$ cat src/rtl/spi_tx_frame_feeder.sv
// Upstream feeder for spi_master_v2. It buffers host TX bytes in a show-ahead FIFO
// and releases a frame to the master only once every byte of that frame is buffered.
module spi_tx_frame_feeder #(
    parameter int DEPTH = 16,
    parameter int AW    = 4
) (
    input  logic          clk,
    input  logic          rst_n,
    input  logic          wr_en,
    input  logic [7:0]    wr_data,
    output logic          full,
    output logic          empty,
    output logic [AW:0]   level,
    input  logic          cmd_valid,
    input  logic [3:0]    cmd_len,
    input  logic [1:0]    cmd_cs,
    output logic          cmd_ready,
    output logic          spi_start,
    output logic [7:0]    spi_data_in,
    output logic [3:0]    spi_data_len,
    output logic [1:0]    spi_cs_sel,
    input  logic          spi_busy,
    input  logic          spi_done,
    input  logic          spi_byte_load,
    output logic          frame_done,
    output logic          ovf_err,
    output logic          unf_err
);

    typedef enum logic [1:0] {
        IDLE,
        WAIT_DATA,
        START,
        RUN
    } state_t;

    state_t        state, state_nxt;

    logic [7:0]    mem [DEPTH];
    logic [AW-1:0] wr_ptr, rd_ptr;
    logic [AW:0]   level_eff;
    logic          push, pop;

    logic [3:0]    remaining, remaining_nxt;
    logic          latch_cmd;
    logic          frame_done_nxt;
    logic          unf_set;

    // ------------------------------------------------------------------
    // Byte FIFO
    // ------------------------------------------------------------------
    assign full      = (level == (AW+1)'(DEPTH));
    assign empty     = (level == '0);
    assign push      = wr_en && !full;
    // A byte written this cycle already counts towards the frame being waited on.
    assign level_eff = level + (AW+1)'(push);

    // NOTE: the storage array has no reset; pointers and level alone decide which
    // entries are valid, so clearing the array would only cost a reset fan-out.
    always_ff @(posedge clk) begin
        if (push) begin
            mem[wr_ptr] <= wr_data;
        end
    end

    // NOTE: non-blocking assignments, so every register here sees pre-edge values
    // regardless of the order the statements are written in.
    always_ff @(posedge clk or negedge rst_n) begin
        if (!rst_n) begin
            wr_ptr  <= '0;
            rd_ptr  <= '0;
            level   <= '0;
            ovf_err <= 1'b0;
        end else begin
            if (push) begin
                wr_ptr <= wr_ptr + 1'b1;
            end
            if (pop) begin
                rd_ptr <= rd_ptr + 1'b1;
            end
            unique case ({push, pop})
                2'b10:   level <= level + 1'b1;
                2'b01:   level <= level - 1'b1;
                default: level <= level;
            endcase
            if (wr_en && full) begin
                ovf_err <= 1'b1;
            end
        end
    end

    // Show-ahead head byte, only visible to the master while a frame is live.
    assign spi_data_in = (state == START || state == RUN) ? mem[rd_ptr] : 8'h00;

    // ------------------------------------------------------------------
    // Frame sequencer
    // ------------------------------------------------------------------
    always_ff @(posedge clk or negedge rst_n) begin
        if (!rst_n) begin
            state        <= IDLE;
            remaining    <= '0;
            spi_data_len <= '0;
            spi_cs_sel   <= '0;
            frame_done   <= 1'b0;
            unf_err      <= 1'b0;
        end else begin
            state      <= state_nxt;
            remaining  <= remaining_nxt;
            frame_done <= frame_done_nxt;
            if (latch_cmd) begin
                spi_data_len <= cmd_len;
                spi_cs_sel   <= cmd_cs;
            end
            if (unf_set) begin
                unf_err <= 1'b1;
            end
        end
    end

    // NOTE: every signal driven here gets a default first, so no path through the
    // case statement can leave one unassigned and infer a latch.
    always_comb begin
        state_nxt      = state;
        remaining_nxt  = remaining;
        pop            = 1'b0;
        latch_cmd      = 1'b0;
        frame_done_nxt = 1'b0;
        unf_set        = 1'b0;
        cmd_ready      = 1'b0;
        spi_start      = 1'b0;

        unique case (state)
            IDLE: begin
                cmd_ready = 1'b1;
                if (cmd_valid) begin
                    latch_cmd = 1'b1;
                    if (cmd_len == 4'd0) begin
                        frame_done_nxt = 1'b1;
                    end else begin
                        state_nxt = WAIT_DATA;
                    end
                end
            end

            WAIT_DATA: begin
                if (level_eff >= (AW+1)'(spi_data_len) && !spi_busy) begin
                    state_nxt = START;
                end
            end

            START: begin
                spi_start     = 1'b1;
                pop           = !empty;
                remaining_nxt = spi_data_len - 4'd1;
                state_nxt     = RUN;
            end

            RUN: begin
                // A load coinciding with done is still honoured before leaving.
                if (spi_byte_load) begin
                    if (remaining != 4'd0) begin
                        pop           = !empty;
                        remaining_nxt = remaining - 4'd1;
                    end else begin
                        unf_set = 1'b1;
                    end
                end
                if (spi_done) begin
                    frame_done_nxt = 1'b1;
                    state_nxt      = IDLE;
                end
            end

            default: begin
                state_nxt = IDLE;
            end
        endcase
    end

endmodule
$ cat config.mk
export PLATFORM = ihp-sg13g2
export DESIGN_NAME = spi_tx_frame_feeder
export DESIGN_NICKNAME = d
export VERILOG_FILES = /design/src/rtl/spi_tx_frame_feeder.sv
export SDC_FILE = /design/constraint.sdc
export NUM_CORES = 1
export LEC_CHECK = 0
export ABC_AREA = 1
export BUFFER_PORTS_ARGS = -buffer_cell sg13g2_buf_1
export CAP_MARGIN = 20
export CORE_ASPECT_RATIO = 1.25
export CORE_MARGIN = 20
export CORE_UTILIZATION = 50
export CTS_BUF_LIST = sg13g2_buf_16
export DETAILED_ROUTE_END_ITERATION = 10
export PLACE_DENSITY = 0.73
export SETUP_SLACK_MARGIN = 0.2
export SYNTH_ARGS = -nofsm -noshare
export SYNTH_HDL_FRONTEND = slang
export SYNTH_SLANG_ARGS = --single-unit
$ cat constraint.sdc
create_clock -name clk -period 1.3 [get_ports clk]
set_input_delay 0.39 -clock clk [delete_from_list [all_inputs] [get_ports clk]]
set_output_delay 0.39 -clock clk [all_outputs]
set_load 0.1 [all_outputs]
$ cat ihp-sg13g2_excerpts/config.mk
# Some lines of ihp-sg13g2/config.mk
# A value set with ?= is a default, which the design's own settings replace.
export DONT_USE_CELLS += \
sg13g2_lgcp_1 \
sg13g2_sighold \
sg13g2_slgcp_1 \
sg13g2_dfrbp_2
export CORE_MARGIN ?= 17.5
export PLACE_DENSITY ?= 0.65
export MIN_ROUTING_LAYER    ?= Metal2
export MAX_ROUTING_LAYER    ?= Metal5
$ cat ihp-sg13g2_excerpts/tech.lef
# Some lines of ihp-sg13g2/lef/sg13g2_tech.lef
LAYER Metal1
  TYPE ROUTING ;
  DIRECTION HORIZONTAL ;
  PITCH 0.42 ;
  WIDTH 0.16 ;
END Metal1
LAYER Metal2
  TYPE ROUTING ;
  DIRECTION VERTICAL ;
  PITCH 0.48 ;
  WIDTH 0.20 ;
END Metal2
LAYER Metal3
  TYPE ROUTING ;
  DIRECTION HORIZONTAL ;
  PITCH 0.42 ;
  WIDTH 0.20 ;
END Metal3
LAYER Metal4
  TYPE ROUTING ;
  DIRECTION VERTICAL ;
  PITCH 0.48 ;
  WIDTH 0.20 ;
END Metal4
LAYER Metal5
  TYPE ROUTING ;
  DIRECTION HORIZONTAL ;
  PITCH 0.42 ;
  WIDTH 0.20 ;
END Metal5
# Some lines of ihp-sg13g2/lef/sg13g2_stdcell.lef
SITE CoreSite
  CLASS CORE ;
  SIZE 0.48 BY 3.78 ;
END CoreSite
$ cat ihp-sg13g2_excerpts/setRC.tcl
# Some lines of ihp-sg13g2/setRC.tcl
# kohm/um and pF/um, for estimates until the routed wires are extracted.
set_layer_rc -layer Metal2 -resistance 2.53519E-03 -capacitance 1.69121E-04
set_layer_rc -layer Metal3 -resistance 1.54329E-03 -capacitance 1.82832E-04
set_layer_rc -layer Metal4 -resistance 6.31424E-04 -capacitance 1.66454E-04
set_layer_rc -layer Metal5 -resistance 6.84051E-04 -capacitance 8.57431E-05
set_wire_rc -signal -resistance 2.07259E-03 -capacitance 1.73072E-04
set_wire_rc -clock -resistance 2.48603E-03 -capacitance 1.44812E-04
$ cat ihp-sg13g2_excerpts/cells.lib
/* An excerpt, not the whole library; the values are those that the flow read. Cells: for some kinds
   of gate, the type with the most total area after synthesis of run 1. It also covers part of the
   worst setup path after layout of run 1. Some of that path's arcs have their delay table, with
   only the index points near the path's slews and loads. Everything else is left out. */
/* ihp-sg13g2/lib/sg13g2_stdcell_typ_1p20V_25C.lib */
library (sg13g2_stdcell_typ_1p20V_25C) {
  delay_model : table_lookup;
  capacitive_load_unit (1,pf);
  leakage_power_unit : "1pW";
  time_unit : "1ns";
  voltage_unit : "1V";
  input_threshold_pct_fall : 50;
  input_threshold_pct_rise : 50;
  nom_temperature : 25;
  nom_voltage : 1.2;
  output_threshold_pct_fall : 50;
  output_threshold_pct_rise : 50;
  slew_lower_threshold_pct_fall : 20;
  slew_lower_threshold_pct_rise : 20;
  slew_upper_threshold_pct_fall : 80;
  slew_upper_threshold_pct_rise : 80;
  operating_conditions (sg13g2_stdcell_typ_1p20V_25C) {
    process : 1;
    temperature : 25;
    voltage : 1.2;
  }
  lu_table_template (TIMING_DELAY_7x7ds1) {
    variable_1 : input_net_transition;
    variable_2 : total_output_net_capacitance;
  }
  cell (sg13g2_a21oi_1) {
    area : 9.072;
    cell_leakage_power : 114.477;
    pin (Y) {
      direction : "output";
      function : "!((A1*A2)+B1)";
    }
    pin (A1) {
      direction : "input";
      capacitance : 0.00301392;
      rise_capacitance : 0.00298592;
      fall_capacitance : 0.00304192;
    }
    pin (A2) {
      direction : "input";
      capacitance : 0.00304949;
      rise_capacitance : 0.00309582;
      fall_capacitance : 0.00300316;
    }
    pin (B1) {
      direction : "input";
      capacitance : 0.00287829;
      rise_capacitance : 0.0029488;
      fall_capacitance : 0.00280779;
    }
  }
  cell (sg13g2_a21oi_2) {
    area : 14.5152;
    pin (Y) {
      direction : "output";
      function : "!((A1*A2)+B1)";
      timing () {
        related_pin : "A1";
        timing_sense : negative_unate;
        timing_type : combinational;
        cell_rise (TIMING_DELAY_7x7ds1) {
          index_1 ("0.174, 0.3294");
          index_2 ("0.001, 0.0468");
          values ( \
            "0.0802396, 0.238021", \
            "0.0951889, 0.285704" \
          );
        }
      }
    }
    pin (A1) {
      direction : "input";
      capacitance : 0.00581304;
      rise_capacitance : 0.00575811;
      fall_capacitance : 0.00586796;
    }
    pin (A2) {
      direction : "input";
      capacitance : 0.00608028;
      rise_capacitance : 0.00617136;
      fall_capacitance : 0.0059892;
    }
    pin (B1) {
      direction : "input";
      capacitance : 0.00564011;
      rise_capacitance : 0.00578165;
      fall_capacitance : 0.00549856;
    }
  }
  cell (sg13g2_buf_2) {
    area : 9.072;
    pin (X) {
      direction : "output";
      function : "A";
      timing () {
        related_pin : "A";
        timing_sense : positive_unate;
        timing_type : combinational;
        cell_fall (TIMING_DELAY_7x7ds1) {
          index_1 ("0.0186, 0.0966");
          index_2 ("0.001, 0.0468, 0.078");
          values ( \
            "0.0610477, 0.122568, 0.157706", \
            "0.0973287, 0.160149, 0.195372" \
          );
        }
      }
    }
    pin (A) {
      direction : "input";
      capacitance : 0.00261926;
      rise_capacitance : 0.002663;
      fall_capacitance : 0.00257552;
    }
  }
  cell (sg13g2_buf_8) {
    area : 23.5872;
    pin (X) {
      direction : "output";
      function : "A";
      timing () {
        related_pin : "A";
        timing_sense : positive_unate;
        timing_type : combinational;
        cell_rise (TIMING_DELAY_7x7ds1) {
          index_1 ("0.0966, 0.174");
          index_2 ("0.001, 0.1872");
          values ( \
            "0.0936785, 0.167695", \
            "0.118276, 0.194256" \
          );
        }
      }
    }
    pin (A) {
      direction : "input";
      capacitance : 0.00856578;
      rise_capacitance : 0.00870885;
      fall_capacitance : 0.00842272;
    }
  }
  cell (sg13g2_dfrbpq_1) {
    area : 48.9888;
    cell_leakage_power : 510.516;
    pin (Q) {
      direction : "output";
      function : "IQ";
    }
    pin (CLK) {
      direction : "input";
      capacitance : 0.00276968;
      rise_capacitance : 0.00296935;
      fall_capacitance : 0.00253673;
    }
    pin (D) {
      direction : "input";
      capacitance : 0.00141962;
      rise_capacitance : 0.00140953;
      fall_capacitance : 0.00142972;
    }
    pin (RESET_B) {
      direction : "input";
      capacitance : 0.00508666;
      rise_capacitance : 0.00509659;
      fall_capacitance : 0.00507838;
    }
    ff (IQ,IQN) {
      clear : "RESET_B'";
      clocked_on : "CLK";
      next_state : "D";
    }
  }
  cell (sg13g2_dfrbpq_2) {
    area : 50.8032;
    pin (Q) {
      direction : "output";
      function : "IQ";
      timing () {
        related_pin : "CLK";
        timing_sense : non_unate;
        timing_type : rising_edge;
        cell_fall (TIMING_DELAY_7x7ds1) {
          index_1 ("0.0186, 0.0966");
          index_2 ("0.001, 0.0468");
          values ( \
            "0.166796, 0.229169", \
            "0.204373, 0.266674" \
          );
        }
      }
    }
    pin (CLK) {
      direction : "input";
      capacitance : 0.00277906;
      rise_capacitance : 0.00297907;
      fall_capacitance : 0.00254571;
    }
    pin (D) {
      direction : "input";
      capacitance : 0.00142328;
      rise_capacitance : 0.00141333;
      fall_capacitance : 0.00143324;
    }
    pin (RESET_B) {
      direction : "input";
      capacitance : 0.00513072;
      rise_capacitance : 0.00514108;
      fall_capacitance : 0.00512209;
    }
    ff (IQ,IQN) {
      clear : "RESET_B'";
      clocked_on : "CLK";
      next_state : "D";
    }
  }
  cell (sg13g2_nand2_1) {
    area : 7.2576;
    cell_leakage_power : 81.2456;
    pin (Y) {
      direction : "output";
      function : "!(A*B)";
    }
    pin (A) {
      direction : "input";
      capacitance : 0.00288593;
      rise_capacitance : 0.00292764;
      fall_capacitance : 0.00284422;
    }
    pin (B) {
      direction : "input";
      capacitance : 0.00297812;
      rise_capacitance : 0.00309603;
      fall_capacitance : 0.0028602;
    }
  }
  cell (sg13g2_nand3_1) {
    area : 9.072;
    pin (Y) {
      direction : "output";
      function : "!(A*B*C)";
      timing () {
        related_pin : "A";
        timing_sense : negative_unate;
        timing_type : combinational;
        cell_fall (TIMING_DELAY_7x7ds1) {
          index_1 ("0.0186, 0.0966, 0.174");
          index_2 ("0.0234, 0.039");
          values ( \
            "0.180243, 0.273306", \
            "0.217081, 0.310674", \
            "0.252329, 0.347774" \
          );
        }
      }
    }
    pin (A) {
      direction : "input";
      capacitance : 0.00287977;
      rise_capacitance : 0.00291574;
      fall_capacitance : 0.0028438;
    }
    pin (B) {
      direction : "input";
      capacitance : 0.00300949;
      rise_capacitance : 0.00311491;
      fall_capacitance : 0.00290407;
    }
    pin (C) {
      direction : "input";
      capacitance : 0.00297917;
      rise_capacitance : 0.00310025;
      fall_capacitance : 0.00285809;
    }
  }
  cell (sg13g2_o21ai_1) {
    area : 9.072;
    cell_leakage_power : 126.64;
    pin (Y) {
      direction : "output";
      function : "!((A1+A2)*B1)";
    }
    pin (A1) {
      direction : "input";
      capacitance : 0.00337155;
      rise_capacitance : 0.00346418;
      fall_capacitance : 0.00327892;
    }
    pin (A2) {
      direction : "input";
      capacitance : 0.0033406;
      rise_capacitance : 0.00352754;
      fall_capacitance : 0.00315366;
    }
    pin (B1) {
      direction : "input";
      capacitance : 0.00320963;
      rise_capacitance : 0.00329962;
      fall_capacitance : 0.00311964;
    }
  }
}
=== Cells and area after synthesis of run 1, for the excerpt's cell types ===
{| class="wikitable"
|+ Instances and area
! cell !! number !! total area (µm²)
|-
| dfrbpq_1 || 156 || 7642.3
|-
| nand2_1 || 199 || 1444.3
|-
| o21ai_1 || 140 || 1270.1
|-
| nand3_1 || 89 || 807.4
|-
| a21oi_1 || 38 || 344.7
|-
| buf_8 || 2 || 47.2
|-
| buf_2 || 3 || 27.2
|-
| a21oi_2 || 1 || 14.5
|-
| types not in the excerpt (20) || 232 || 2058.7
|-
| all cells || 860 || 13656.3
|}

=== Cell delays on the worst setup path of the routed design of run 1 ===
With extracted wires. A load is pins plus wire; the timer also models wire resistance, so a delay can differ from the table's value at that load.

* Path type: register to output
* Launch clock arrival: 0.2818 ns

{| class="wikitable"
|+ Arc by arc
! cell !! pins !! edges !! input wire delay (ns) !! slew at the input (ns) !! output load (pF) !! arc delay (ns)
|-
| dfrbpq_2 || CLK->Q || rise->fall || 0.0000 || 0.0198 || 0.0287 || 0.2050
|-
| buf_1 || A->X || fall->fall || 0.0001 || 0.0564 || 0.0079 || 0.0859
|-
| buf_2 || A->X || fall->fall || 0.0001 || 0.0344 || 0.0196 || 0.0934
|-
| buf_8 || A->X || fall->fall || 0.0002 || 0.0421 || 0.0427 || 0.0886
|-
| nand2b_1 || B->Y || fall->rise || 0.0009 || 0.0311 || 0.0041 || 0.0398
|-
| nand3_1 || B->Y || rise->fall || 0.0000 || 0.0329 || 0.0089 || 0.1061
|-
| nand3_1 || C->Y || fall->rise || 0.0001 || 0.0969 || 0.0148 || 0.1096
|-
| nand3_1 || A->Y || rise->fall || 0.0003 || 0.0874 || 0.0254 || 0.2241
|-
| a21oi_2 || A1->Y || fall->rise || 0.0010 || 0.2362 || 0.0139 || 0.1343
|-
| buf_8 || A->X || rise->rise || 0.0002 || 0.0967 || 0.1021 || 0.1330
|}

* Arrival time: 1.5059 ns
* Required time: 0.9100 ns
* Setup slack: -0.5959 ns

==> impl_metrics.py, run 1 <==
metrics = {
    "status": {
        "violations": "fanout limit, setup timing",
        "status": "finished, violations left",
    },
    "synth": {
        "synth_area_leader_cell": "dfrbpq_1",
        "synth.top_cell.area_share": 0.5596,
        "synthTopCellsByArea": "dfrbpq_1 (56%), nand2_1 (11%), o21ai_1 (9.3%)",
        "netlist_instances": 860,
        "yosys_warnings": 1,
        "ys_ff_latch": 156,
        "synth_cell_type_count": 28,
        "synth_area_sq_um": 13660,
        "yosysSeqAreaShare": 0.5596,
        "syn_avg_cell_area_sq_um": 15.88,
    },
    "cts": {
        "cts_buffer_depth": 3,
        "worstSkewPairLatency_ns": 0.29,
        "cts_tree": "done",
        "clockRootBuffer": "buf_16",
        "cts_made_buffers": 49,
        "clock-sinks": 156,
        "htree_levels": 5,
        "clk_pin_slew_ns": 0.02,
    },
    "sta": {
        "hold_viol": 0,
        "drv_slew": 0,
        "fin_crit_ns": 1.896,
        "drv_fanout": 1,
        "rsz0062_at_grt": "true",
        "tightest_slew_ns": 0.2736,
        "max_slew_margin": 0.8909,
        "fin_crit_sh": 1.458,
        "fin_ws_ns": -0.5959,
        "whs_ns": 0.2831,
        "skew_ns": 0.007674,
        "fmax_ghz": 0.5274,
        "setup_tns_ns": -24.33,
        "setup_viol": 146,
    },
    "hold_path": {
        "hold_path_depth": 2,
        "hold_class": "reg -> reg",
        "min_from": "mem[0][4]$_DFFE_PP_",
        "hold_end": "mem[0][4]$_DFFE_PP_",
    },
    "pwr": {
        "pwr-share-seq": 0.367,
        "vdd_drop_max_mv": 18.76,
        "p_sw_w": 0.009098,
        "p_leak_nw": 612.5,
        "switching_share": 0.3159,
        "pwr-share-comb": 0.371,
        "internal_power_w": 0.01970,
        "pwr-share-clk": 0.262,
        "power_density_nw_per_um2": 1365,
        "finalPower_w": 0.02880,
    },
    "grt": {
        "antenna_found_initial": 0,
        "grt_max_degree": 17,
        "globalRouteOverflowTotal": 0,
        "grt_pass1_wl_um": 50550,
        "gr-usage-all-layers": 0.1030,
        "grt_pass1_vias": 7216,
    },
    "critical_path": {
        "cp_max_fo": 8,
        "cp.required_ns": 0.91,
        "slowest_delay_ns": 0.22,
        "cp_common_cell": "nand3_1",
        "crit_start": "rd_ptr[0]$_DFFE_PN0P_",
        "arrival_ns": 1.51,
        "path_class": "reg -> out",
        "reg2reg_to": "mem[8][3]$_DFFE_PP_",
        "crit_chain": "buf_1, buf_2, buf_8, nand2b_1, nand3_1, nand3_1, nand3_1, a21oi_2, buf_8",
        "r2r_cells": 12,
        "slowest_stage": "nand3_1",
        "start_kind": "flop",
        "worstSetupEndpointType": "output pin",
        "rrSetupSlack_ns": -0.28,
        "r2r-start": "level[2]$_DFFE_PN0P_",
    },
    "floorplanning": {
        "boundaryPins": 47,
        "taps": 0,
        "die_w_um": 187.8,
        "coreArea_sq_um": 26740,
        "die_area_sq_um": 42220,
        "die_y_um": 224.8,
        "row_count": 48,
        "initial_core_util": 0.5108,
    },
    "place": {
        "place.gp.congestion": 0.5286,
        "io_buffers": 46,
        "dp_hpwl_um": 20990,
    },
    "drt": {
        "postRouteWirelength_um": 40580,
        "wl_per_cell_um": 32.49,
        "drt-initial-drc-count": 731,
        "route.layer.metal2.wl_um": 20730,
        "route.metal3.wl_um": 14520,
        "drt-pass1-iter-count": 5,
        "routed-via-count": 8162,
        "drc": 0,
        "ant_nets": 0,
        "dr_wl_metal4_um": 5261,
        "viasPerCell": 6.535,
    },
    "final_layout": {
        "drive_above_1_share": 0.2954,
        "diodes": 0,
        "final_core_util": 0.7890,
        "synthToLayoutAreaGrowth_pct": 54.46,
        "nets": 1266,
    },
    "run": {
        "drv_cap": 0,
    },
}
==> through the flow <==
stage	setup WS, ns	cell area, sq um	instances
2_1_floorplan	-0.2213	14970	987
3_3_place_gp	-0.1814	16330	1126
3_5_place_dp	-0.2094	16340	1127
4_1_cts	-0.4424	20210	1223
5_1_grt	-0.6983	21090	1249
6_report	-0.5959	21090	1249
==> final cells by class <==
class	count	area, sq um
Sequential cell	156	7664
Multi-Input combinational cell	610	5792
Fill cell	855	5643
Timing Repair Buffer	259	4177
Clock buffer	49	2223
Tie cell	128	929.0
Inverter	41	277.6
Clock inverter	6	32.66
==> worst max-delay path by stage <==
stage          slack (ns)                    to
6_report            -0.60        spi_data_in[7]
5_1_grt             -0.70        spi_data_in[7]
4_1_cts             -0.44        spi_data_in[3]
3_5_place_dp        -0.21        spi_data_in[3]
3_3_place_gp        -0.18        spi_data_in[7]
2_1_floorplan       -0.22  level[4]$_DFFE_PN0P_
==> worst max-delay path: cells and delay by family (launching register included) <==
family | cells | cell delay [ns]
AO/OA/AOI/OAI | 1 | 0.13
buffers and inverters | 4 | 0.40
flip-flops | 1 | 0.21
AND/OR/NAND/NOR | 4 | 0.48
==> repair_timing <==
action / CTS / global route
pin swaps: 42 / 54
cloned: 0 / 0
setup buffers: 41 / 26
hold buffers: 0 / 0
resized for setup: 179 / 107
endpoints found under the setup margin: 147 / 172
==> cell usage after synthesis <==
master and n:
a21o_1 2, buf_1 45, nor3_2 4, nand2_1 199, nor3_1 3, buf_4 1, o21ai_1 140, nand3_1 89
buf_16 1, xnor2_1 9, nand2b_1 69, inv_4 1, dfrbpq_1 156, a22oi_1 18, nor2_2 4, a21oi_2 1
buf_8 2, xor2_1 2, nand2_2 4, nor2_1 20, mux2_1 3, inv_1 38, nor4_1 1, buf_2 3
tiehi 1, inv_2 2, nor2b_1 4, a21oi_1 38
==> cells in the final DEF, fill, tap and decap left out, drive strengths merged <==
cell,Yosys,layout
a21o,2,2
a21oi,39,39
a22oi,18,18
buf,52,308
dfrbpq,156,156
inv,41,47
mux2,3,3
nand2,203,203
nand2b,69,69
nand3,89,89
nor2,24,24
nor2b,4,4
nor3,7,7
nor4,1,1
o21ai,140,140
tiehi,1,128
xnor2,9,9
xor2,2,2
==> sequential cells by signal (all words and copies together) (netlist names) <==
signal        flops
frame_done        1
level             5
mem             128
ovf_err           1
rd_ptr            4
remaining         4
spi_cs_sel        2
spi_data_len      4
state             2
unf_err           1
wr_ptr            4
==> power groups by stage <==
stage | Sequential [W] | Clock, W | Combinational (W)
after global placement | 0.0103 | 0 | 0.00732
final | 0.0106 | 0.00755 | 0.0107
after floorplan | 0.0107 | 0 | 0.00474
after global routing | 0.0107 | 0.00776 | 0.0113
after detailed placement | 0.0103 | 0 | 0.00747
after CTS | 0.0104 | 0.00744 | 0.00897
==> metal layers <==
layer   share of wire  vias to the layer above  track usage
Metal5         0.0017                        -            0
Metal4           0.13                       15     0.005485
Metal3           0.36                      642       0.1428
Metal2           0.51                     3860       0.2809
Metal1              -                     3645            -
==> cell families (layout without fill, tap and decap cells) <==
kind of cell / after synthesis / after routing / share of synthesized area
simple gates: 397 / 397 / 0.2380
compound gates: 199 / 199 / 0.1355
flops: 156 / 156 / 0.5596
buf+inv: 93 / 355 / 0.05075
xor+xnor: 11 / 11 / 0.01169
mux: 3 / 3 / 0.003986
other cells: 1 / 128 / 0.0005314
No activity file was read; power rests on OpenSTA's default activity.
==> run 2: changes to the inputs <==
- CORE_UTILIZATION: 50 -> 30
- PLACE_DENSITY: 0.73 -> 0.48
==> impl_metrics.py, run 2 (synthesis gave the netlist of run 1 again) <==
metrics = {
    "status": {
        "status": "finished, violations left",
        "violations": "fanout limit, setup timing",
    },
    "cts": {
        "htree_levels": 5,
        "clockRootBuffer": "buf_16",
        "cts_tree": "done",
        "cts_made_buffers": 49,
        "clk_pin_slew_ns": 0.02,
        "clock-sinks": 156,
        "worstSkewPairLatency_ns": 0.30,
        "cts_buffer_depth": 3,
    },
    "run": {
        "drv_cap": 0,
    },
    "hold_path": {
        "hold_class": "reg -> reg",
        "hold_path_depth": 2,
        "min_from": "mem[0][6]$_DFFE_PP_",
        "hold_end": "mem[0][6]$_DFFE_PP_",
    },
    "pwr": {
        "power_density_nw_per_um2": 1309,
        "p_sw_w": 0.007843,
        "pwr-share-seq": 0.380,
        "internal_power_w": 0.01948,
        "vdd_drop_max_mv": 27.81,
        "switching_share": 0.2870,
        "p_leak_nw": 1665,
        "pwr-share-comb": 0.348,
        "pwr-share-clk": 0.272,
    },
    "final_layout": {
        "final_cell_mix": "dfrbpq_1 (145), o21ai_1 (140), nand2_1 (129), tiehi (128), buf_1 (104)",
        "fill_cells": 2642,
        "ff_latch_area_sq_um": 7662,
        "drive_above_1_share": 0.2574,
        "diodes": 0,
        "top_regs": "mem (128), level (5)",
        "multi_input_area_sq_um": 5655,
        "synthToLayoutAreaGrowth_pct": 52.89,
        "largest-register": "mem",
        "nets": 1259,
        "layout_commonest_cell": "dfrbpq_1",
        "largest_register_ffs": 128,
    },
    "place": {
        "dp_hpwl_um": 23240,
        "io_buffers": 46,
        "place.gp.congestion": 0.4950,
    },
    "sta": {
        "max_slew_margin": 0.8829,
        "drv_fanout": 1,
        "whs_ns": 0.2824,
        "rsz0062_at_grt": "true",
        "drv_slew": 0,
        "hold_viol": 0,
        "fin_crit_sh": 1.337,
        "skew_ns": 0.01362,
        "fmax_ghz": 0.5755,
        "setup_viol": 12,
        "fin_crit_ns": 1.738,
        "setup_tns_ns": -3.523,
        "tightest_slew_ns": 0.2936,
        "fin_ws_ns": -0.4377,
    },
    "drt": {
        "drt-pass1-iter-count": 4,
        "routed-via-count": 6679,
        "route.layer.metal2.wl_um": 18110,
        "viasPerCell": 5.373,
        "wl_per_cell_um": 25.44,
        "drt-initial-drc-count": 198,
        "postRouteWirelength_um": 31630,
        "route.metal3.wl_um": 13260,
        "dr_wl_metal4_um": 255,
        "drc": 0,
        "ant_nets": 0,
    },
    "floorplanning": {
        "die_area_sq_um": 64300,
        "row_count": 62,
        "die_y_um": 278.5,
        "boundaryPins": 47,
        "coreArea_sq_um": 44660,
        "die_w_um": 230.8,
        "taps": 0,
        "initial_core_util": 0.3058,
    },
    "critical_path": {
        "cp_max_fo": 6,
        "reg2reg_to": "ovf_err$_DFFE_PN0P_",
        "worstSetupEndpointType": "output pin",
        "r2r_cells": 15,
        "r2r-start": "level[1]$_DFFE_PN0P_",
        "rrSetupSlack_ns": -0.09,
        "path_class": "reg -> out",
        "arrival_ns": 1.35,
        "start_kind": "flop",
        "cp.required_ns": 0.91,
    },
    "grt": {
        "gr-usage-all-layers": 0.06654,
        "grt_pass1_vias": 7145,
        "grt_pass1_wl_um": 48660,
        "globalRouteOverflowTotal": 0,
        "antenna_found_initial": 0,
        "grt_max_degree": 17,
    },
}
-- run 2: cell count changes in the layout (fill, tap and decap cells not counted), sizes merged --
cell	change
inv	+1
buf	-7
-- run 2: final cells by class --
class                           count  share of cell area
Clock buffer                       49              0.1064
Inverter                           41             0.01295
Timing Repair Buffer              252              0.1965
Sequential cell                   156              0.3670
Tie cell                          128             0.04449
Multi-Input combinational cell    610              0.2709
Clock inverter                      7            0.001825
-- run 2: through the flow --
step	instance area, sq um	setup WS (ns)	power (W)	instances	utilization
floorplan	14970	-0.2213	0.01543	987	-
global placement	16560	-0.1793	0.01808	1124	0.3708
detailed placement	16560	-0.2265	0.01816	1124	0.3708
CTS	20320	-0.4658	0.02686	1228	0.4551
global route	20880	-0.5304	0.02864	1243	0.4675
finish	20880	-0.4377	0.02732	1243	0.4675
-- run 2: worst max-delay path, stage by stage (launching register included) --
cell,delay (ns)
dfrbpq_2,0.19
inv_2,0.04
nor2_2,0.14
buf_8,0.13
a22oi_1,0.08
nand3_1,0.06
nand3_1,0.17
a21oi_2,0.12
buf_8,0.13
-- run 2: layer usage --
metal,vias up,GRT usage,share of wire
Metal2,2977,0.1708,0.57
Metal4,0,0,0.0081
Metal3,66,0.1032,0.42
Metal1,3636,-,-
Metal5,-,0,0
-- run 2: how the worst max path moves through the flow --
| stage | slack [ns] | depth (start not counted) | end | startpoint |
|---|---|---|---|---|
| floorplan | -0.22 | 15 | level[4]$_DFFE_PN0P_ | state[1]$_DFFE_PN0P_ |
| global placement | -0.18 | 8 | spi_data_in[0] | rd_ptr[0]$_DFFE_PN0P_ |
| detailed placement | -0.23 | 8 | spi_data_in[0] | rd_ptr[0]$_DFFE_PN0P_ |
| CTS | -0.47 | 8 | spi_data_in[3] | rd_ptr[0]$_DFFE_PN0P_ |
| global route | -0.53 | 10 | spi_data_in[7] | rd_ptr[1]$_DFFE_PN0P_ |
| finish | -0.44 | 8 | spi_data_in[5] | rd_ptr[1]$_DFFE_PN0P_ |
-- run 2: power by group through the flow --
stage,clock network (W),logic [W],registers (W)
finish,0.00744,0.00950,0.0104
global route,0.00775,0.0103,0.0106
CTS,0.00752,0.00898,0.0104
detailed placement,0,0.00778,0.0104
global placement,0,0.00772,0.0104
floorplan,0,0.00474,0.0107
-- run 2: repair_timing --
item | in CTS | in global routing
setup buffers | 48 | 15
hold endpoints to repair | 0 | 0
pin swaps | 29 | 18
gates resized for setup | 140 | 66
hold buffers | 0 | 0
setup endpoints to repair | 166 | 172
==> run 3: changes to the inputs <==
- GPL_TIMING_DRIVEN: not set -> 0
==> impl_metrics.py, run 3 (synthesis gave the netlist of run 1 again) <==
metrics = {
    "final_layout": {
        "drive_above_1_share": 0.2555,
        "diodes": 0,
        "fill_cells": 2586,
        "largest_register_ffs": 128,
        "nets": 1300,
        "top_regs": "mem (128), level (5)",
        "largest-register": "mem",
        "final_cell_mix": "nand2_1 (143), dfrbpq_1 (143), o21ai_1 (140), tiehi (128), buf_1 (127)",
        "synthToLayoutAreaGrowth_pct": 59.24,
        "multi_input_area_sq_um": 5623,
        "fin_cells": 1284,
        "final_core_util": 0.4870,
        "ff_latch_area_sq_um": 7666,
    },
    "pwr": {
        "p_leak_nw": 1632,
        "pwr-share-seq": 0.356,
        "p_sw_w": 0.008627,
        "power_density_nw_per_um2": 1326,
        "pwr-share-clk": 0.260,
        "internal_power_w": 0.02022,
        "finalPower_w": 0.02884,
        "vdd_drop_max_mv": 43.46,
        "switching_share": 0.2991,
        "pwr-share-comb": 0.383,
    },
    "critical_path": {
        "arrival_ns": 2.20,
        "cp_max_fo": 3,
        "worstSetupEndpointType": "flop",
        "r2r-start": "rd_ptr[0]$_DFFE_PN0P_",
        "rrSetupSlack_ns": -0.74,
        "path_class": "reg -> reg",
        "start_kind": "flop",
        "reg2reg_to": "rd_ptr[3]$_DFFE_PN0P_",
        "cp.required_ns": 1.46,
        "r2r_cells": 25,
    },
    "cts": {
        "clock-sinks": 156,
        "cts_buffer_depth": 3,
        "htree_levels": 5,
        "clockRootBuffer": "buf_16",
        "cts_made_buffers": 49,
        "clk_pin_slew_ns": 0.02,
        "worstSkewPairLatency_ns": 0.29,
        "cts_tree": "done",
    },
    "drt": {
        "postRouteWirelength_um": 38590,
        "ant_nets": 0,
        "drt-initial-drc-count": 390,
        "wl_per_cell_um": 30.05,
        "drt-pass1-iter-count": 5,
        "drc": 0,
        "viasPerCell": 5.615,
        "routed-via-count": 7210,
    },
    "hold_path": {
        "hold_end": "ovf_err$_DFFE_PN0P_",
        "hold_path_depth": 1,
        "hold_class": "reg -> reg",
        "min_from": "ovf_err$_DFFE_PN0P_",
    },
    "sta": {
        "hold_viol": 0,
        "drv_slew": 0,
        "max_slew_margin": 0.8405,
        "rsz0062_at_grt": "true",
        "whs_ns": 0.2824,
        "tightest_slew_ns": 0.4000,
        "skew_ns": 0.008711,
        "fin_ws_ns": -0.7392,
        "fin_crit_ns": 2.039,
        "setup_viol": 145,
        "fmax_ghz": 0.4904,
        "fin_crit_sh": 1.569,
        "drv_fanout": 1,
    },
    "grt": {
        "gr-usage-all-layers": 0.07897,
        "globalRouteOverflowTotal": 0,
        "grt_max_degree": 17,
        "grt_pass1_wl_um": 55650,
        "antenna_found_initial": 0,
        "grt_pass1_vias": 7278,
    },
    "place": {
        "io_buffers": 46,
        "dp_cells": 1087,
        "place.gp.congestion": 0.4960,
        "dp_hpwl_um": 27000,
    },
    "run": {
        "drv_cap": 0,
    },
    "status": {
        "status": "finished, violations left",
        "violations": "fanout limit, setup timing",
    },
    "floorplanning": {
        "boundaryPins": 47,
        "row_count": 62,
        "coreArea_sq_um": 44660,
        "die_area_sq_um": 64300,
        "die_y_um": 278.5,
        "taps": 0,
        "die_w_um": 230.8,
        "initial_core_util": 0.3058,
    },
}
-- run 3: cell count changes in the layout (fill, tap and decap cells not counted), moves of 3 or more --
cell and delta:
nand2_2 -14, buf_4 +3, buf_1 +23, nor2_2 +3, nand2_1 +14, nor2_1 -3
buf_16 +14
-- run 3: stage by stage --
stage / instance area, sq um / TNS [ns] / setup WS, ns
after floorplan: 14970 / -6.808 / -0.2213
after global placement: 15300 / -28.08 / -0.8007
after detailed placement: 15690 / -43.29 / -1.070
after CTS: 21010 / -12.42 / -0.6726
after global routing: 21750 / -29.87 / -0.8634
final: 21750 / -16.22 / -0.7392
-- run 3: worst max path at each step --
stage	start	to	slack (ns)
floorplan	state[1]$_DFFE_PN0P_	level[4]$_DFFE_PN0P_	-0.22
finish	rd_ptr[0]$_DFFE_PN0P_	rd_ptr[3]$_DFFE_PN0P_	-0.74
CTS	rd_ptr[0]$_DFFE_PN0P_	spi_data_in[1]	-0.67
global route	rd_ptr[0]$_DFFE_PN0P_	rd_ptr[3]$_DFFE_PN0P_	-0.86
global placement	rd_ptr[2]$_DFFE_PN0P_	spi_data_in[4]	-0.80
detailed placement	rd_ptr[0]$_DFFE_PN0P_	spi_data_in[2]	-1.07
-- run 3: timing repair --
action	in CTS	in global routing
hold buffers	0	0
resized for setup	317	74
setup endpoints to repair	168	168
setup buffers	117	24
pin swaps	51	46
-- run 3: layer usage --
metal | vias up | GRT usage | wire length (um)
Metal5 | - | 0 | 16
Metal2 | 3308 | 0.2124 | 21650
Metal3 | 177 | 0.1135 | 15350
Metal4 | 2 | 0.001992 | 1573
Metal1 | 3723 | - | -
-- run 3: power by group through the flow --
stage	registers (W)	clock network, W	logic, W
2_1_floorplan	0.0107	0	0.00474
3_3_place_gp	0.0102	0	0.00713
3_5_place_dp	0.0102	0	0.00750
4_1_cts	0.0102	0.00754	0.0102
5_1_grt	0.0104	0.00778	0.0119
6_report	0.0103	0.00751	0.0111
-- run 3: cell type report --
type	count	share of cell area
flip-flops and latches	156	0.3525
clock buffers	49	0.1022
inverters	41	0.01302
plain buffers	52	0.04697
tie cells	128	0.04272
repair buffers	241	0.1823
multi-input cells	610	0.2586
clock inverters	7	0.001752
-- run 3: worst max-delay path: stages, from the launching register on --
cell and delay [ns]:
dfrbpq_2 0.18, buf_8 0.07, buf_16 0.07, nand2_2 0.04, buf_1 0.07, buf_1 0.07
buf_1 0.07, buf_1 0.06, buf_1 0.06, buf_1 0.06, buf_1 0.07, buf_1 0.07
buf_1 0.07, buf_1 0.07, buf_1 0.06, buf_1 0.06, buf_1 0.06, buf_1 0.06
buf_1 0.06, buf_2 0.07, buf_2 0.07, buf_1 0.06, buf_1 0.06, buf_1 0.07
nor3_2 0.12, xnor2_1 0.11
